File: src/rtl/err_event_delay_agg.sv
// Multi-channel active-low error delay/aggregation with per-channel mask, sticky hold
// and first-error capture for crash-log attribution.
module err_event_delay_agg #(
  parameter int NUM_CH  = 4,
  parameter int DLY_CNT = 1000,
  parameter int QUALIFY = 0,
  localparam int CNT_W  = $clog2(DLY_CNT + 1),
  localparam int CH_W   = (NUM_CH > 1) ? $clog2(NUM_CH) : 1
) (
  input  logic                iClk,
  input  logic                iRst_n,
  input  logic [NUM_CH-1:0]   iErr_n,
  input  logic [NUM_CH-1:0]   iMask,
  input  logic [NUM_CH-1:0]   iSticky,
  input  logic                iClr,
  output logic                oErrAny_n,
  output logic [NUM_CH-1:0]   oErrDly_n,
  output logic                oErrAnyDly_n,
  output logic                oFirstVld,
  output logic [CH_W-1:0]     oFirstCh,
  output logic [2*NUM_CH-1:0] oDbgState
);

  typedef enum logic [1:0] {
    ST_IDLE     = 2'd0,
    ST_COUNT    = 2'd1,
    ST_ASSERTED = 2'd2
  } state_t;

  localparam logic [CNT_W-1:0] CNT_LAST = CNT_W'(DLY_CNT - 1);

  state_t            state_q [NUM_CH];
  state_t            state_d [NUM_CH];
  logic [CNT_W-1:0]  cnt_q   [NUM_CH];
  logic [CNT_W-1:0]  cnt_d   [NUM_CH];
  logic [NUM_CH-1:0] active;
  logic [NUM_CH-1:0] dly_d;
  logic              first_hit;
  logic [CH_W-1:0]   first_idx;

  assign active    = ~iErr_n & ~iMask;
  assign oErrAny_n = &(iErr_n | iMask);

  always_comb begin
    for (int i = 0; i < NUM_CH; i++) begin
      state_d[i] = state_q[i];
      cnt_d[i]   = cnt_q[i];
      case (state_q[i])
        ST_IDLE: begin
          if (active[i]) begin
            if (DLY_CNT == 1) begin
              state_d[i] = ST_ASSERTED;
            end else begin
              state_d[i] = ST_COUNT;
              cnt_d[i]   = CNT_W'(1);
            end
          end
        end
        ST_COUNT: begin
          // Mask always aborts; a released input aborts only in qualify mode.
          if (iMask[i] || ((QUALIFY != 0) && !active[i])) begin
            state_d[i] = ST_IDLE;
            cnt_d[i]   = '0;
          end else if (cnt_q[i] == CNT_LAST) begin
            state_d[i] = ST_ASSERTED;
            cnt_d[i]   = '0;
          end else begin
            cnt_d[i] = cnt_q[i] + CNT_W'(1);
          end
        end
        ST_ASSERTED: begin
          if (!active[i] && !iSticky[i]) state_d[i] = ST_IDLE;
        end
        default: begin
          state_d[i] = ST_IDLE;
          cnt_d[i]   = '0;
        end
      endcase
      if (iClr) begin
        state_d[i] = ST_IDLE;
        cnt_d[i]   = '0;
      end
      dly_d[i] = (state_d[i] != ST_ASSERTED);
    end
  end

  // Descending scan so the lowest newly-asserting index wins.
  always_comb begin
    first_hit = 1'b0;
    first_idx = '0;
    for (int i = NUM_CH - 1; i >= 0; i--) begin
      if ((state_q[i] != ST_ASSERTED) && (state_d[i] == ST_ASSERTED)) begin
        first_hit = 1'b1;
        first_idx = CH_W'(i);
      end
    end
  end

  always_ff @(posedge iClk) begin
    if (!iRst_n) begin
      for (int i = 0; i < NUM_CH; i++) begin
        state_q[i] <= ST_IDLE;
        cnt_q[i]   <= '0;
      end
      oErrDly_n    <= '1;
      oErrAnyDly_n <= 1'b1;
      oFirstVld    <= 1'b0;
      oFirstCh     <= '0;
    end else begin
      for (int i = 0; i < NUM_CH; i++) begin
        state_q[i] <= state_d[i];
        cnt_q[i]   <= cnt_d[i];
      end
      oErrDly_n    <= dly_d;
      oErrAnyDly_n <= &dly_d;
      if (iClr) begin
        oFirstVld <= 1'b0;
        oFirstCh  <= '0;
      end else if (!oFirstVld && first_hit) begin
        oFirstVld <= 1'b1;
        oFirstCh  <= first_idx;
      end
    end
  end

  for (genvar g = 0; g < NUM_CH; g++) begin : g_dbg
    assign oDbgState[2*g +: 2] = state_q[g];
  end

endmodule

File: config.mk
export PLATFORM = ihp-sg13g2
export DESIGN_NAME = err_event_delay_agg
export DESIGN_NICKNAME = d
export VERILOG_FILES = /design/src/rtl/err_event_delay_agg.sv
export SDC_FILE = /design/constraint.sdc
export NUM_CORES = 1
export LEC_CHECK = 0
export BUFFER_PORTS_ARGS = -buffer_cell sg13g2_buf_1
export CORE_MARGIN = 24
export CORE_UTILIZATION = 35
export DETAILED_ROUTE_END_ITERATION = 10
export GPL_ROUTABILITY_DRIVEN = 1
export HOLD_SLACK_MARGIN = 0.06
export PLACE_DENSITY = 0.53
export SLEW_MARGIN = 10
export SYNTH_ARGS = -nofsm -noshare
export SYNTH_HDL_FRONTEND = slang
export SYNTH_SLANG_ARGS = --single-unit
File: constraint.sdc
create_clock -name iClk -period 1.31 [get_ports iClk]
set_clock_uncertainty 0.15 [all_clocks]
set_input_delay 0.0655 -clock iClk [delete_from_list [all_inputs] [get_ports iClk]]
set_output_delay 0.0655 -clock iClk [all_outputs]
set_load 0.05 [all_outputs]
==> Word-level counts from Yosys, hierarchy flattened <==
Memories as Yosys holds them, arrays and structs flattened.
Index checks and enable logic that the tools add are counted.
{ "word_totals": {"word_cells": 134, "memories": 2, "ramBits": 48, "register_bits": 8, "output_inout_bits": 17, "in_bits": 15} }
{ "mem_list": {"columns": ["name", "words", "word_bits", "rd", "rd_clocked_by_memory_dff", "write_ports", "line", "rtl"], "rows": [
  ["cnt_q", 4, 10, 4, 0, 4, "34", "logic [CNT_W-1:0] cnt_q [NUM_CH];"],
  ["state_q", 4, 2, 4, 0, 4, "32", "state_t state_q [NUM_CH];"]
]} }
{ "op_classes": {"eq_ne": 24, "n_bitwise": 13, "addsub": 4, "reduce_logical": 25, "mux": 62} }
{ "op_table": {"columns": ["cell", "n"], "rows": [
  ["10-bit 2-to-1 mux", 20],
  ["10-bit case mux with 3 select lines", 4],
  ["2-bit 2-to-1 mux", 28],
  ["10-bit by 1-bit adder with 10-bit output (second input constant)", 4],
  ["10-bit == test (second input constant)", 4],
  ["2-bit case mux with 3 select lines", 4],
  ["2-bit == test (second input constant)", 8],
  ["2-bit != test (second input constant)", 8],
  ["1-bit logical AND", 9],
  ["1-bit logical NOT", 9],
  ["2-bit by 1-bit == test with 1-bit output (second input constant)", 4],
  ["2-bit logical NOT", 4],
  ["4-bit inverter", 2],
  ["1-bit OR", 8],
  ["4-bit AND reduction", 2],
  ["1-bit 2-to-1 mux", 6],
  ["4-bit bitwise AND", 1],
  ["4-bit OR", 1],
  ["2-bit OR reduction", 1],
  ["1-bit inverter", 1]
]} }

==> Longest topological paths before layout <==
Gate-level depths: netlist (run 1).
{ "logic_depth": {"ltp_word": 14, "mapped_depth": 6, "mapped_depth_nobuf": 5} }

==> Least setup slack after synthesis (run 1) <==
No wires, ideal clock.
{ "synth_timing": {"path_kind": "reg-to-reg", "from": "memory state_q[2][1] (netlist bit)", "to": "memory cnt_q[2][9] (netlist bit)", "n_path_buf": 1, "setup_time_ns": 0.124, "path_stages_with_launch": 7, "path_slack_ns": 0.039, "t_required_ns": 1.036, "arrival_ns": 0.997, "period_less_slack_ns": 1.271, "path_cell_list": "dfrbpq_1 > or3_1 > and2_1 > buf_1 > or4_1 > xor2_1 > nor2_1"} }
{ "synth_rtl": {"columns": ["element", "line"], "rows": [
  ["from (decl)", "32"],
  ["to (decl)", "34"]
]} }

==> flow_summary.json, run 1 <==
{
  "status": "completed",
  "max_cap_viol_count": 0,
  "r2r-end": "oFirstCh[0]$_SDFFE_PP0P_",
  "grt_pass1_vias": 2536,
  "min_period_ns": 1.29,
  "p_int_mw": 2.61,
  "dr_total_vias": 2462,
  "dp_slack_ns": 0.0139,
  "synth.distinct_cells": 30,
  "r2r-start": "cnt_q[3][7]$_SDFFE_PP0P_",
  "rsz0062_at_grt": "yes",
  "worst-r2r-setup-slack_ns": 0.02,
  "dp_hpwl_mm": 7.35,
  "maxSlewViolCount": 0,
  "setup_viol": 0,
  "fin_cells": 475,
  "maxUsedRoutingLayer": "Metal4",
  "initialDrtViolationCount": 144,
  "cts_tree": "built",
  "cp_max_fo": 3,
  "detail_route.wirelength_mm": 9.39,
  "required_ns": 1.26,
  "switching_power_mw": 0.468,
  "drive_above_1_share_pct": 6.11,
  "clkPwrFrac_pct": 20.2,
  "hold_depth": 5,
  "cts_buffer_depth": 2,
  "seq_area_um2": 2750,
  "dpl_cell_area_um2": 6180,
  "finalNetCount": 492,
  "yosys_most_used_dff": "dfrbpq_1",
  "num_rows": 31,
  "die_x_um": 171,
  "power_mw": 3.08,
  "grt_pass1_wl_mm": 15.2,
  "holdWs_ns": 0.0252,
  "worstMarginPinSlew_ns": 0.260,
  "tap_cells": 0,
  "fin_crit_sh_pct": 98.2,
  "synthCells": 326,
  "antenna_found_initial": 0,
  "syn_area_um2": 5330,
  "io_buffers": 31,
  "cp.arrival_ns": 1.24,
  "gp_congestion": 0.500,
  "p_leak_nw": 508,
  "dieArea_um2": 29400,
  "htree_levels": 3,
  "final_area_um2": 6660,
  "cts_root_buf": "buf_4",
  "p_per_area_nw_per_um2": 462,
  "setup.worst_path.start_class": "register",
  "min_from": "iErr_n[1]",
  "wl_per_cell_um": 19.8,
  "layout_common_cells": "buf_1, tiehi, nor2_1",
  "totalNegativeSetupSlack_ns": 0,
  "grt_usage_pct": 4.58,
  "dp_cells": 443,
  "setup_ws_ns": 0.0236,
  "hp-class": "input port to register",
  "die_y_um": 171,
  "ys_warn_count": 1,
  "areaGrowthSynthToFinish_pct": 25.0,
  "slew_headroom_pct": 89.6,
  "p_comb_share_pct": 5.3,
  "hold_violations": 0,
  "crit_type": "register to register",
  "reg2reg_depth": 6,
  "dr.pass1.iters": 4,
  "synth_seq_area_share_pct": 51.5,
  "vias_per_cell": 5.18,
  "switching_share_pct": 15.2,
  "wl_metal4_um": 19,
  "wl_metal3_mm": 4.71,
  "drv_fanout": 0,
  "max_freq_ghz": 0.777,
  "wl_metal2_mm": 4.66,
  "grt_max_degree": 9,
  "avgSynthCellArea_um2": 16.3,
  "numCtsBuffers": 9,
  "n_antenna_cell": 0,
  "fillers": 889,
  "clkTransAtPathRegs_ns": 0.05,
  "drc": 0,
  "io_pins": 32,
  "initial_core_util_pct": 36.9,
  "insertion_delay_ns": 0.24,
  "final_common_cell": "buf_1",
  "gr-total-overflow": 0,
  "clock_sink_count": 56,
  "ys_ff_latch": 56,
  "cp-end-kind": "register",
  "ir_drop_mv": 4.60,
  "holdPathEnd": "state_q[1][0]$_SDFF_PN0_",
  "core_um2": 14500,
  "antenna_left": 0,
  "multi_input_area_um2": 2440,
  "utilization_pct": 46.1,
  "seqPwrFrac_pct": 74.5
}
==> area by class of cell <==
cell class	count	area share (%)
sequential	56	41.4
multi-input combinational	244	36.7
timing repair buffer	94	12.6
tie	56	6.10
clock buffer	9	1.96
inverter	16	1.31
==> synth_stat cells (5+ instances only) <==
cell type	n	area, µm²
nor2_1	53	385
nand2b_1	5	45.4
nand3b_1	6	76.2
nand2_1	29	210
and2_1	11	99.8
xor2_1	13	189
or2_1	9	81.6
inv_1	16	87.1
xnor2_1	11	160
mux2_1	5	90.7
nand4_1	10	109
nor3_1	10	90.7
dfrbpq_1	56	2740
a21oi_1	10	90.7
a22oi_1	11	119
nand3_1	9	81.6
buf_1	7	50.8
o21ai_1	21	191
nor2b_1	7	63.5
==> worst max path at each step <==
stage	start	end	slack [ns]
after global routing	cnt_q[3][5]$_SDFFE_PP0P_	oFirstCh[0]$_SDFFE_PP0P_	-0.04
final	cnt_q[3][7]$_SDFFE_PP0P_	oFirstCh[0]$_SDFFE_PP0P_	0.02
after floorplan	state_q[2][1]$_SDFF_PN0_	cnt_q[2][9]$_SDFFE_PP0P_	0.04
after detailed placement	cnt_q[1][7]$_SDFFE_PP0P_	cnt_q[1][9]$_SDFFE_PP0P_	0.01
after CTS	cnt_q[1][7]$_SDFFE_PP0P_	cnt_q[1][9]$_SDFFE_PP0P_	0.00005
after global placement	cnt_q[1][7]$_SDFFE_PP0P_	cnt_q[1][9]$_SDFFE_PP0P_	0.06
==> power groups by stage <==
stage	clock, mW	sequential, mW	combinational (mW)
after floorplan	0	2.33	0.0821
after global placement	0	2.33	0.130
after detailed placement	0	2.33	0.130
after CTS	0.652	2.29	0.162
after global routing	0.713	2.29	0.184
final	0.621	2.29	0.163
==> cells by family (layout without fill, tap and decap cells) <==
family	Yosys count	count (layout)	synth area share [%]
other cells	1	56	0.136
flops	56	56	51.5
simple gates	167	167	28.2
mux	5	5	1.70
buf+inv	25	119	2.93
xor+xnor	24	24	6.54
compound gates	48	48	9.02
==> state kept, by name, indices dropped and copies added (netlist names) <==
name / count
oErrAnyDly_n: 1
state_q: 8
oFirstVld: 1
oErrDly_n: 4
oFirstCh: 2
cnt_q: 40
==> per-layer routing <==
metal	track usage [%]	vias to the layer above
Metal2	10.0	1056
Metal5	0	-
Metal1	-	1398
Metal3	8.42	8
Metal4	0	0
==> worst max-delay path, stage by stage (launching register included) <==
cell and delay, ns:
dfrbpq_1 0.19, nand4_1 0.16, nor4_2 0.17, buf_2 0.14
a21oi_1 0.08, mux2_1 0.14, a221oi_1 0.12
==> repair_timing <==
action | in CTS | in global routing
hold buffers | 17 | 0
setup buffers | 0 | 7
hold endpoints to repair | 21 | 0
gates resized for setup | 0 | 14
setup endpoints to repair | 0 | 30
Power figures use the tool's default switching activity.
==> run 2: changes to the inputs <==
--- a/config.mk
+++ b/config.mk
@@ -7,11 +7,11 @@
 export LEC_CHECK = 0
 export BUFFER_PORTS_ARGS = -buffer_cell sg13g2_buf_1
 export CORE_MARGIN = 24
-export CORE_UTILIZATION = 35
+export CORE_UTILIZATION = 53
 export DETAILED_ROUTE_END_ITERATION = 10
 export GPL_ROUTABILITY_DRIVEN = 1
 export HOLD_SLACK_MARGIN = 0.06
-export PLACE_DENSITY = 0.53
+export PLACE_DENSITY = 0.78
 export SLEW_MARGIN = 10
 export SYNTH_ARGS = -nofsm -noshare
 export SYNTH_HDL_FRONTEND = slang
==> constraint.sdc (replaced) <==
create_clock -name iClk -period 1 [get_ports iClk]
set_clock_uncertainty 0.15 [all_clocks]
set_input_delay 0.05 -clock iClk [delete_from_list [all_inputs] [get_ports iClk]]
set_output_delay 0.05 -clock iClk [all_outputs]
set_load 0.05 [all_outputs]
==> run 2 against run 1 <==
The run now ends with negative hold slack, negative setup slack unresolved; die area down 25%; clock power up 42%; global-route usage up 2.9 points; power up 35%; critical endpoint is now cnt_q[2][7]$_SDFFE_PP0P_; largest cell class unchanged.
==> flow_summary.json, run 2 (synthesis results as in run 1) <==
{
  "grt_usage_pct": 7.44,
  "core_um2": 9430,
  "fillers": 340,
  "hp-class": "input port to register",
  "num_rows": 25,
  "areaGrowthSynthToFinish_pct": 44.2,
  "status": "finished with violations",
  "die_y_um": 148,
  "worstMarginPinSlew_ns": 0.239,
  "grt_pass1_wl_mm": 18.6,
  "hold_violations": 1,
  "initial_core_util_pct": 56.5,
  "clock_sink_count": 56,
  "tap_cells": 0,
  "min_period_ns": 1.22,
  "holdPathEnd": "state_q[3][0]$_SDFF_PN0_",
  "grt_max_degree": 9,
  "numCtsBuffers": 9,
  "p_comb_share_pct": 6.6,
  "switching_power_mw": 0.668,
  "seqPwrFrac_pct": 72.3,
  "dieArea_um2": 22000,
  "required_ns": 0.97,
  "drc": 0,
  "clkPwrFrac_pct": 21.1,
  "insertion_delay_ns": 0.24,
  "maxSlewViolCount": 0,
  "cp_cell_sequence": "nand2b_1 > nor4_2 > nor2_1 > o21ai_1 > buf_4 > nor2_1",
  "r2r-end": "cnt_q[2][7]$_SDFFE_PP0P_",
  "cp.arrival_ns": 1.19,
  "vias_per_cell": 5.57,
  "r2r-start": "cnt_q[2][3]$_SDFFE_PP0P_",
  "largestRegisters": "cnt_q x40, state_q x8, oErrDly_n x4",
  "reg2reg_depth": 6,
  "wl_per_cell_um": 22.1,
  "dp_hpwl_mm": 8.26,
  "grt_pass1_vias": 3060,
  "hold_depth": 4,
  "fin_crit_sh_pct": 122,
  "violations": "negative hold slack, negative setup slack",
  "dpl_cell_area_um2": 6720,
  "dr.pass1.iters": 4,
  "ir_drop_mv": 5.07,
  "cp-end-kind": "register",
  "cpMostUsedCell": "nor2_1",
  "cts_buffer_depth": 2,
  "layout_common_cells": "buf_1, tiehi, dfrbpq_2",
  "p_per_area_nw_per_um2": 542,
  "finalNetCount": 564,
  "die_x_um": 148,
  "io_pins": 32,
  "p_leak_nw": 168,
  "power_mw": 4.16,
  "clkTransAtPathRegs_ns": 0.05,
  "setup_ws_ns": -0.220,
  "gp_congestion": 0.547,
  "holdBufCountCts": 8,
  "switching_share_pct": 16.0,
  "worst-r2r-setup-slack_ns": -0.22,
  "cp_slowest_cell": "nor4_2",
  "crit_type": "register to register",
  "setup_viol": 50,
  "dr_total_vias": 3070,
  "rsz0062_at_grt": "yes",
  "max_cap_viol_count": 0,
  "setup.worst_path.start_class": "register",
  "regMostFlops": "cnt_q",
  "antenna_found_initial": 0,
  "max_freq_ghz": 0.820,
  "antenna_left": 0,
  "slew_headroom_pct": 90.5,
  "holdWs_ns": -0.0391,
  "n_antenna_cell": 0,
  "initialDrtViolationCount": 357,
  "p_int_mw": 3.50,
  "final_common_cell": "buf_1",
  "gr-total-overflow": 0,
  "min_from": "iMask[3]",
  "detail_route.wirelength_mm": 12.2,
  "cp_max_fo": 6,
  "final_area_um2": 7690,
  "htree_levels": 3,
  "drv_fanout": 0,
  "cts_tree": "built",
  "drive_above_1_share_pct": 27.0,
  "largest_reg_flops": 40,
  "slowest_delay_ns": 0.24,
  "io_buffers": 31,
  "cts_root_buf": "buf_4"
}
## run 2: cell types whose count changed in the layout (fill, tap and decap cells not counted), sizes merged
cell,before,now
buf,87,171
dlygate4sd3,16,8
## run 2: repair_timing
item / CTS / global route
pin swaps: 35 / 43
setup buffers: 26 / 12
setup endpoints to repair: 49 / 59
gates cloned: 0 / 0
hold endpoints to repair: 21 / 8
resized for setup: 62 / 49
## run 2: area by class of cell
type / instances / area, µm² / share of cell area (%)
sequential: 56 / 2800 / 36.4
multi-input combinational: 244 / 2670 / 34.8
timing repair buffer: 166 / 1560 / 20.3
tie: 56 / 406 / 5.29
clock buffer: 13 / 160 / 2.08
inverter: 16 / 88.9 / 1.16
## run 2: routing by layer
layer	wire, µm	up-vias	global-route usage [%]
Metal5	43	-	0
Metal4	885	5	0.399
Metal3	4920	157	11.0
Metal2	6320	1355	19.4
Metal1	-	1553	-
## run 2: power by group through the flow
stage	registers, mW	clock network [mW]	logic (mW)
floorplan	3.06	0	0.117
global placement	3.05	0	0.190
detailed placement	3.05	0	0.196
CTS	3.01	0.888	0.244
global route	3.01	0.978	0.299
finish	3.01	0.880	0.274
## run 2: worst max path at each step
stage                     slack (ns)                       end                      from
after floorplan                -0.14  cnt_q[2][7]$_SDFFE_PP0P_  state_q[2][1]$_SDFF_PN0_
after global placement         -0.16  oFirstCh[1]$_SDFFE_PP0P_  cnt_q[2][8]$_SDFFE_PP0P_
after detailed placement       -0.20  cnt_q[2][7]$_SDFFE_PP0P_  cnt_q[2][3]$_SDFFE_PP0P_
after CTS                      -0.20  oFirstCh[1]$_SDFFE_PP0P_  cnt_q[2][6]$_SDFFE_PP0P_
after global routing           -0.31  cnt_q[2][7]$_SDFFE_PP0P_  cnt_q[2][8]$_SDFFE_PP0P_
final                          -0.22  cnt_q[2][7]$_SDFFE_PP0P_  cnt_q[2][3]$_SDFFE_PP0P_
## run 2: through the flow
stage	worst slack, ns	hold slack [ns]	std cells	setup TNS (ns)	utilization (%)
floorplan	-0.141	0.0342	381	-2.31	-
global placement	-0.160	0.154	499	-3.62	71.3
detailed placement	-0.199	0.157	499	-5.04	71.3
CTS	-0.205	-0.0711	545	-4.64	78.9
global route	-0.306	-0.0383	551	-9.62	81.5
finish	-0.220	-0.0391	551	-6.29	81.5
## run 2: critical path, delay by kind of cell (launching register included)
family,cells,cell delay (ns)
and+or+nand+nor,4,0.47
DFF,1,0.21
AOI/OAI and AO/OA,1,0.13
buffers and inverters,1,0.16
==> run 3: changes to the inputs <==
--- a/config.mk
+++ b/config.mk
@@ -8,6 +8,8 @@
 export BUFFER_PORTS_ARGS = -buffer_cell sg13g2_buf_1
 export CORE_MARGIN = 24
 export CORE_UTILIZATION = 53
+export CTS_BUF_LIST = sg13g2_buf_16
+export CTS_CLUSTER_SIZE = 6
 export DETAILED_ROUTE_END_ITERATION = 10
 export GPL_ROUTABILITY_DRIVEN = 1
 export HOLD_SLACK_MARGIN = 0.06
==> run 3 against run 2 <==
Die area is the same; global-route usage grew 0.20 points; maximum frequency shrank 7.2%; clock power grew 120%; wire length grew 11%; critical endpoint is now oFirstCh[1]$_SDFFE_PP0P_; clock-buffer cell count shrank 4; power grew 27%; the flow finishes with violations (negative setup slack).
==> flow_summary.json, run 3 (synthesis results as in run 1) <==
{
  "initial_core_util_pct": 56.5,
  "drc": 0,
  "wl_metal3_mm": 5.37,
  "dieArea_um2": 22000,
  "wl_metal2_mm": 6.97,
  "antenna_found_initial": 0,
  "dp_slack_ns": -0.199,
  "hold_violations": 0,
  "ir_drop_mv": 5.57,
  "crit_type": "register to register",
  "drv_fanout": 0,
  "cp_max_fo": 4,
  "violations": "negative setup slack",
  "setup_ws_ns": -0.314,
  "io_pins": 32,
  "status": "finished with violations",
  "clock_sink_count": 56,
  "cts_tree": "built",
  "rsz0062_at_grt": "yes",
  "largest_reg_flops": 40,
  "dp_cells": 499,
  "fin_crit_sh_pct": 131,
  "min_period_ns": 1.31,
  "dr.pass1.iters": 4,
  "gr-total-overflow": 0,
  "required_ns": 0.87,
  "grt_max_degree": 9,
  "die_x_um": 148,
  "fin_cells": 552,
  "grt_pass1_vias": 3121,
  "dp_hpwl_mm": 8.26,
  "insertion_delay_ns": 0.16,
  "wl_metal4_mm": 1.20,
  "numCtsBuffers": 9,
  "cts_buffer_depth": 2,
  "dr_total_vias": 3190,
  "setup.worst_path.start_class": "register",
  "finalNetCount": 565,
  "tap_cells": 0,
  "grt_pass1_wl_mm": 19.1,
  "cts_root_buf": "buf_16",
  "htree_levels": 3,
  "p_leak_nw": 165,
  "antenna_left": 0,
  "vias_per_cell": 5.78,
  "die_y_um": 148,
  "final_common_cell": "buf_1",
  "p_per_area_nw_per_um2": 671,
  "detail_route.wirelength_mm": 13.5,
  "grt_usage_pct": 7.63,
  "max_freq_ghz": 0.761,
  "regMostFlops": "cnt_q",
  "drive_above_1_share_pct": 26.3,
  "wl_per_cell_um": 24.5,
  "gp_congestion": 0.547,
  "areaGrowthSynthToFinish_pct": 47.4,
  "worstMarginPinSlew_ns": 0.265,
  "clkTransAtPathRegs_ns": 0.02,
  "max_cap_viol_count": 0,
  "maxSlewViolCount": 0,
  "slew_headroom_pct": 89.4,
  "hp-class": "input port to register",
  "initialDrtViolationCount": 368,
  "io_buffers": 31,
  "largestRegisters": "cnt_q x40, state_q x8, oErrDly_n x4",
  "core_um2": 9430,
  "num_rows": 25,
  "setup_viol": 50,
  "n_antenna_cell": 0,
  "layout_common_cells": "buf_1, tiehi, nor2_2",
  "cp.arrival_ns": 1.19,
  "cp-end-kind": "register"
}
## run 3: changes by cell type in the layout (fill, tap and decap cells not counted), sizes merged
cell and change:
buf +3, dlygate4sd3 -6, inv +4
## run 3: worst max-delay path, stage by stage (launching register included)
cell      delay (ns)
dfrbpq_2        0.19
nand3_1         0.13
nor4_2          0.27
a22oi_1         0.18
or2_1           0.14
a221oi_1        0.12
## run 3: stage by stage
stage,util (%),hold WS [ns],setup TNS [ns],power [mW],instance area [µm²]
after detailed placement,71.3,0.157,-5.04,3.25,6720
final,83.3,0.0392,-8.17,5.27,7860
after global placement,71.3,0.154,-3.62,3.24,6720
after CTS,80.3,0.0172,-5.39,5.23,7580
after floorplan,-,0.0342,-2.31,3.18,5860
after global routing,83.3,0.0490,-11.04,5.40,7860
## run 3: power breakdown
part           switching (mW)  total [mW]  internal (mW)
clock                   0.655        1.98           1.32
sequential            0.00744        3.03           3.03
combinational           0.160       0.260          0.100
total                   0.823        5.27           4.45
## run 3: path summary, 6_finish.rpt
path                       startpoint                  endpoint  slack [ns]  cells after the start
min reg2reg  oFirstCh[1]$_SDFFE_PP0P_  oFirstCh[1]$_SDFFE_PP0P_        0.17                      2
max reg2reg  cnt_q[2][6]$_SDFFE_PP0P_  oFirstCh[1]$_SDFFE_PP0P_       -0.31                      5
max          cnt_q[2][6]$_SDFFE_PP0P_  oFirstCh[1]$_SDFFE_PP0P_       -0.31                      5
min                          iMask[3]  state_q[3][0]$_SDFF_PN0_        0.04                      4
## run 3: cell type report
| type | instances | area [µm²] |
|---|---|---|
| Tie cell | 56 | 406 |
| Multi-Input combinational cell | 244 | 2690 |
| Sequential cell | 56 | 2800 |
| Clock buffer | 9 | 408 |
| Timing Repair Buffer | 167 | 1450 |
| Fill cell | 312 | 1580 |
| Clock inverter | 4 | 21.8 |
| Inverter | 16 | 88.9 |
## run 3: repair_timing
item | in CTS | in global routing
gates resized for setup | 54 | 49
hold endpoints to repair | 6 | 0
hold buffers | 2 | 0
endpoints found under the setup margin | 47 | 54
setup buffers | 28 | 21
pin swaps | 39 | 39
## run 3: routing by layer
layer | share of wire, % | GRT usage (%)
Metal2 | 51 | 19.8
Metal3 | 40 | 11.2
Metal4 | 8.8 | 0.651
Metal5 | 0 | 0
